File: config.mk
export PLATFORM = asap7
export DESIGN_NAME = mbist_march_ctrl
export DESIGN_NICKNAME = d
export VERILOG_FILES = /design/src/rtl/mbist_march_ctrl.sv
export SDC_FILE = /design/constraint.sdc
export NUM_CORES = 1
export LEC_CHECK = 0
export BUFFER_PORTS_ARGS = -buffer_cell BUFx4_ASAP7_75t_R
export CAP_MARGIN = 20
export CORE_UTILIZATION = 30
export CORNER = WC
export DETAILED_ROUTE_END_ITERATION = 12
export SLEW_MARGIN = 30
export SYNTH_ARGS = -nofsm -noshare
export SYNTH_HDL_FRONTEND = slang
export SYNTH_SLANG_ARGS = --single-unit
File: constraint.sdc
# times in ps, capacitances in fF
create_clock -name clk -period 855 [get_ports clk]
set_clock_uncertainty 20 [all_clocks]
set_input_delay 42.75 -clock clk [delete_from_list [all_inputs] [get_ports clk]]
set_output_delay 42.75 -clock clk [all_outputs]
set_load 1 [all_outputs]
File: src/rtl/mbist_march_ctrl.sv
// mbist_march_ctrl: March C- memory built-in self-test controller with 2-cycle read compare pipeline
module mbist_march_ctrl #(
    parameter int DATA_WIDTH = 8,
    parameter int ADDR_WIDTH = 4,
    parameter int CAPACITY   = 16
) (
    input  logic                  clk,
    input  logic                  rst,
    input  logic                  start,
    output logic                  mem_write_read,
    output logic [ADDR_WIDTH-1:0] mem_address,
    output logic [DATA_WIDTH-1:0] mem_wdata,
    input  logic [DATA_WIDTH-1:0] mem_rdata,
    output logic                  busy,
    output logic                  done,
    output logic                  fail,
    output logic [ADDR_WIDTH-1:0] fail_addr,
    output logic [DATA_WIDTH-1:0] fail_data,
    output logic [2:0]            fail_element
);
    typedef enum logic [2:0] {IDLE, PRE, RUN, DRAIN, DONE} state_t;
    localparam logic [ADDR_WIDTH-1:0] LAST = ADDR_WIDTH'(CAPACITY - 1);

    state_t                state_q, state_d;
    logic [2:0]            elem_q, elem_d;
    logic [ADDR_WIDTH-1:0] addr_q, addr_d;
    logic                  op_q, op_d;
    logic                  drain_q, drain_d;
    logic                  fail_q, fail_d;
    logic [ADDR_WIDTH-1:0] fail_addr_q, fail_addr_d;
    logic [DATA_WIDTH-1:0] fail_data_q, fail_data_d;
    logic [2:0]            fail_elem_q, fail_elem_d;
    logic                  p1_v_q, p1_exp_q, p2_v_q, p2_exp_q;
    logic [ADDR_WIDTH-1:0] p1_addr_q, p2_addr_q;
    logic [2:0]            p1_elem_q, p2_elem_q;
    logic                  wr, last_op, down, last_addr, mismatch, wbg;
    logic [DATA_WIDTH-1:0] p2_word;

    assign wr        = (elem_q == 3'd0) || (op_q && elem_q != 3'd5);
    assign last_op   = (elem_q == 3'd0) || (elem_q == 3'd5) || op_q;
    assign down      = (elem_q == 3'd3) || (elem_q == 3'd4);
    assign last_addr = down ? (addr_q == '0) : (addr_q == LAST);
    assign p2_word   = {DATA_WIDTH{p2_exp_q}};
    assign mismatch  = p2_v_q && !fail_q && (mem_rdata != p2_word);
    // write data leads the write by a cycle, so it follows the element of the next operation
    assign wbg       = (state_q == PRE || state_q == RUN) && (elem_d == 3'd1 || elem_d == 3'd3);

    assign mem_write_read = (state_q == RUN) && wr;
    assign mem_address    = addr_q;
    assign mem_wdata      = {DATA_WIDTH{wbg}};
    assign busy           = state_q inside {PRE, RUN, DRAIN};
    assign done           = state_q == DONE;
    assign fail           = fail_q;
    assign fail_addr      = fail_addr_q;
    assign fail_data      = fail_data_q;
    assign fail_element   = fail_elem_q;

    // sequencing of states, march position and first-mismatch capture
    always_comb begin
        state_d     = state_q;
        elem_d      = elem_q;
        addr_d      = addr_q;
        op_d        = op_q;
        drain_d     = drain_q;
        fail_d      = fail_q;
        fail_addr_d = fail_addr_q;
        fail_data_d = fail_data_q;
        fail_elem_d = fail_elem_q;
        case (state_q)
            IDLE, DONE: begin
                if (start) begin
                    state_d     = PRE;
                    elem_d      = '0;
                    addr_d      = '0;
                    op_d        = 1'b0;
                    fail_d      = 1'b0;
                    fail_addr_d = '0;
                    fail_data_d = '0;
                    fail_elem_d = '0;
                end
            end
            PRE: state_d = RUN;
            RUN: begin
                drain_d = 1'b0;
                if (!last_op) begin
                    op_d = 1'b1;
                end else begin
                    op_d = 1'b0;
                    if (!last_addr) begin
                        addr_d = down ? addr_q - ADDR_WIDTH'(1) : addr_q + ADDR_WIDTH'(1);
                    end else begin
                        elem_d  = (elem_q == 3'd5) ? 3'd0 : elem_q + 3'd1;
                        addr_d  = (elem_q == 3'd2 || elem_q == 3'd3) ? LAST : '0;
                        state_d = (elem_q == 3'd5) ? DRAIN : RUN;
                    end
                end
            end
            DRAIN: begin
                drain_d = 1'b1;
                state_d = drain_q ? DONE : DRAIN;
            end
            default: state_d = IDLE;
        endcase
        if (mismatch) begin
            fail_d      = 1'b1;
            fail_addr_d = p2_addr_q;
            fail_data_d = mem_rdata ^ p2_word;
            fail_elem_d = p2_elem_q;
            if (state_q == RUN) begin
                state_d = DRAIN;
                drain_d = 1'b0;
            end
        end
    end

    // state registers and the 2-deep read compare pipeline
    always_ff @(posedge clk) begin
        if (rst) begin
            state_q     <= IDLE;
            elem_q      <= '0;
            addr_q      <= '0;
            op_q        <= 1'b0;
            drain_q     <= 1'b0;
            fail_q      <= 1'b0;
            fail_addr_q <= '0;
            fail_data_q <= '0;
            fail_elem_q <= '0;
            p1_v_q      <= 1'b0;
            p1_exp_q    <= 1'b0;
            p1_addr_q   <= '0;
            p1_elem_q   <= '0;
            p2_v_q      <= 1'b0;
            p2_exp_q    <= 1'b0;
            p2_addr_q   <= '0;
            p2_elem_q   <= '0;
        end else begin
            state_q     <= state_d;
            elem_q      <= elem_d;
            addr_q      <= addr_d;
            op_q        <= op_d;
            drain_q     <= drain_d;
            fail_q      <= fail_d;
            fail_addr_q <= fail_addr_d;
            fail_data_q <= fail_data_d;
            fail_elem_q <= fail_elem_d;
            p1_v_q      <= (state_q == RUN) && !wr;
            p1_exp_q    <= (elem_q == 3'd2) || (elem_q == 3'd4);
            p1_addr_q   <= addr_q;
            p1_elem_q   <= elem_q;
            p2_v_q      <= p1_v_q;
            p2_exp_q    <= p1_exp_q;
            p2_addr_q   <= p1_addr_q;
            p2_elem_q   <= p1_elem_q;
        end
    end
endmodule

==> flow_summary_export.csv <==
group,metric,value,unit
run_status,outcome,"completed",
placed_design,post-place-ws,300,ps
clock_network,insertion_delay,81,ps
clock_network,root_buffer,"BUFx2",
logic_synthesis,synth-seq-area-share,40.9,%
logic_synthesis,syn_area_per_cell,0.125,um^2
cells_and_area,area_growth,14.8,%
grt,grt_max_degree,46,
worst_setup_path,path_class,"register to output port",
clock_network,holdBufCountCts,1,
worst_setup_path,critical-path-max-stage-delay,136,ps
timing,fmax,1.53,GHz
cells_and_area,n_antenna_cell,0,
power,peakVddDrop,711,uV
floorplan,rows,38,
routing,vias_per_cell,5.90,
timing,tightest_slew,199,ps
logic_synthesis,synth_area,32.8,um^2
clock_network,numCtsBuffers,5,
timing,timing.final.crit_period,652,ps
floorplan,coreArea,107,um^2
worst_setup_path,worstSetupStartpointType,"register",
timing,rsz0062_at_grt,"false",
clock_network,clkTransAtPathRegs,60,ps
routing,drc,0,
floorplan,ios,42,
power,power_leakage,535,nW
clock_network,postCtsResizedCells,0,
cells_and_area,utilization,35.2,%
grt,grt-ovfl-total,0,
logic_synthesis,syn-num-nets,275,
placed_design,dp_hpwl,407,um
cells_and_area,fill_cells,532,
timing,maxSlewViolCount,0,
floorplan,initial_core_util,30.7,%
clock_network,htree_levels,2,
timing,post-route-period-util,76.3,%
worst_setup_path,cp_max_fo,8,
grt,grt_first_pass_wirelength,865,um
logic_synthesis,synth_cells,263,
cells_and_area,drive_above_1_share,30.9,%
clock_network,cts_tree,"done",
placed_design,port_buffers,41,
timing,tns,0,ps
floorplan,dieHeight,12.5,um
logic_synthesis,synthDistinctLibCells,33,
logic_synthesis,yosysWarningCount,1,
grt,grt_use_total,4.30,%
timing,hold_violations,0,
clock_network,cts_setup_buffers,0,
floorplan,dieArea,155,um^2
timing,max_slew_margin,37.7,%
worst_setup_path,crit_chain,"NAND2x2, NOR2x2, OR2x6, INVx3, OAI21x1, NAND3x1, AND5x1, BUFx4",
routing,dr.first_iter.drc_count,54,
timing,setup_viol,0,
worst_setup_path,crit_family,"simple AND/OR/NAND/NOR gates",
cells_and_area,nets,296,
worst_setup_path,end_kind,"output port",
routing,routedWlPerCell,1.49,um
clock_network,cts_max_path_buffers,2,
logic_synthesis,synth-seq-cells,46,
min_path,hp-class,"primary input to register",
routing,drt.antenna.violating_nets,0,
placed_design,gp_congestion,0.512,
worst_setup_path,critical_path_buf_inv_count,2,
clock_network,clkSinkCount,46,
routing,drt_pass1_iterations,2,
floorplan,die_x,12.5,um
timing,fin_ws,203,ps
worst_setup_path,worstPathArrival,590,ps
placed_design,placement.cell_area,37.0,um^2
worst_setup_path,required,792,ps
flow_run,drv_cap,0,
power,powerDensity,2170,mW/mm^2
routing,drt_wl_total,537,um
grt,grt_pass1_vias,1962,
worst_setup_path,worst_path_max_delay_cell,"DFFHQNx1",
routing,vias,2130,
cells_and_area,fin_area,37.6,um^2
[logic make-up (layout without fill, tap and decap cells)]
group | Yosys count | after routing | synth area share, %
adder cells (fa/ha/maj) | 1 | 1 | 0.622
AND/OR/NAND/NOR | 109 | 109 | 31.1
buffers and inverters | 64 | 86 | 11.8
XOR/XNOR | 11 | 11 | 5.38
AO/OA/AOI/OAI | 32 | 32 | 10.3
flip-flops | 46 | 46 | 40.9
[sequential cells by signal (all words and copies together), names as in the netlist, 3 cells and up]
register	count
p1_addr_q	4
fail_element	3
p1_elem_q	3
fail_addr	4
elem_q	3
mem_address	4
state_q	3
fail_data	8
p2_addr_q	4
p2_elem_q	3
[report_power, final]
part           leakage, nW  switching, mW  internal, mW
logic                  411        0.00430       0.00395
clock network         7.66         0.0147       0.00687
registers              116       0.000701        0.0505
[metal layers]
metal	routed length (um)	vias up	part of all wire, %	global-route usage [%]
M4	42	35	7.8	1.75
M5	23	0	4.3	1.41
M7	0	-	0	0
M1	-	894	-	-
M3	265	96	49	8.87
M6	0	0	0	0
M2	205	1105	38	8.96
[layout make-up]
| type | instances | area, um^2 | share of cell area (%) |
|---|---|---|---|
| well taps | 76 | 2.22 | 5.89 |
| flip-flops and latches | 46 | 13.4 | 35.6 |
| clock inverters | 1 | 0.0729 | 0.194 |
| multi-input cells | 153 | 15.5 | 41.2 |
| inverters | 36 | 1.65 | 4.38 |
| repair buffers | 42 | 4.26 | 11.3 |
| clock buffers | 7 | 0.510 | 1.36 |
[worst register-to-register path, stage by stage (launching register included)]
cell and delay (ps):
DFFHQNx1 136, NAND2x2 42, NOR2x2 26, OR2x6 52, INVx3 21, FAx1 31
XOR2x2 66, NOR2x1 17, OA211x2 52, NOR2x1 19, AO32x1 36
[Yosys cell counts]
library cell,number,area share [%]
XOR2x2,7,3.4
OAI21x1,2,0.71
OR4x1,11,3.4
NOR2x1,24,6.4
OA211x2,4,1.4
NAND2x1,18,4.8
INVx1,33,4.4
DFFHQNx1,46,41
AND5x1,3,1.1
NOR2x2,1,0.44
AO21x1,10,2.7
FAx1,1,0.62
OR2x6,1,0.53
NAND2x2,1,0.44
BUFx2,22,4.9
INVx3,2,0.44
AOI21x1,2,0.71
XNOR2x2,4,2.0
OR3x1,24,6.4
AND3x1,9,2.4
BUFx6f,1,0.44
OA21x2,6,1.9
OR2x2,2,0.53
AND2x2,8,2.1
NAND3x1,1,0.49
AND4x1,2,0.62
OR5x1,3,1.1
AO22x1,1,0.40
INVx2,1,0.18
AND3x2,1,0.31
BUFx3,4,1.1
BUFx4f,1,0.36
AO32x1,7,2.5
[placed cells by master, fill, tap and decap left out, drive strengths merged, types with 8 or more instances in the layout]
master	netlist	routed
DFFHQN	46	46
OR4	11	11
INV	36	37
AND2	8	8
NAND2	19	19
OR3	24	24
AO21	10	10
AND3	10	10
BUF	28	49
NOR2	25	25
[final timing paths]
path | to | cells past startpoint | slack [ps] | from
setup reg to reg | mem_address[2] | 10 | 316 | elem_q[1]
hold reg to reg | p2_elem_q[2] | 1 | 38 | p1_elem_q[2]
setup / recovery | mem_wdata[6] | 8 | 203 | elem_q[1]
hold / removal | fail_data[2] | 4 | 8 | mem_rdata[2]
[stage by stage]
stage | total power, mW | hold slack (ps) | cells
2_1_floorplan | 0.0599 | 46.7 | 263
3_3_place_gp | 0.0622 | 47.3 | 352
3_5_place_dp | 0.0622 | 47.7 | 352
4_1_cts | 0.0825 | 5.18 | 361
5_1_grt | 0.0843 | 2.59 | 361
6_report | 0.0816 | 7.90 | 361
Note: power is estimated with default switching activity, not from simulation.
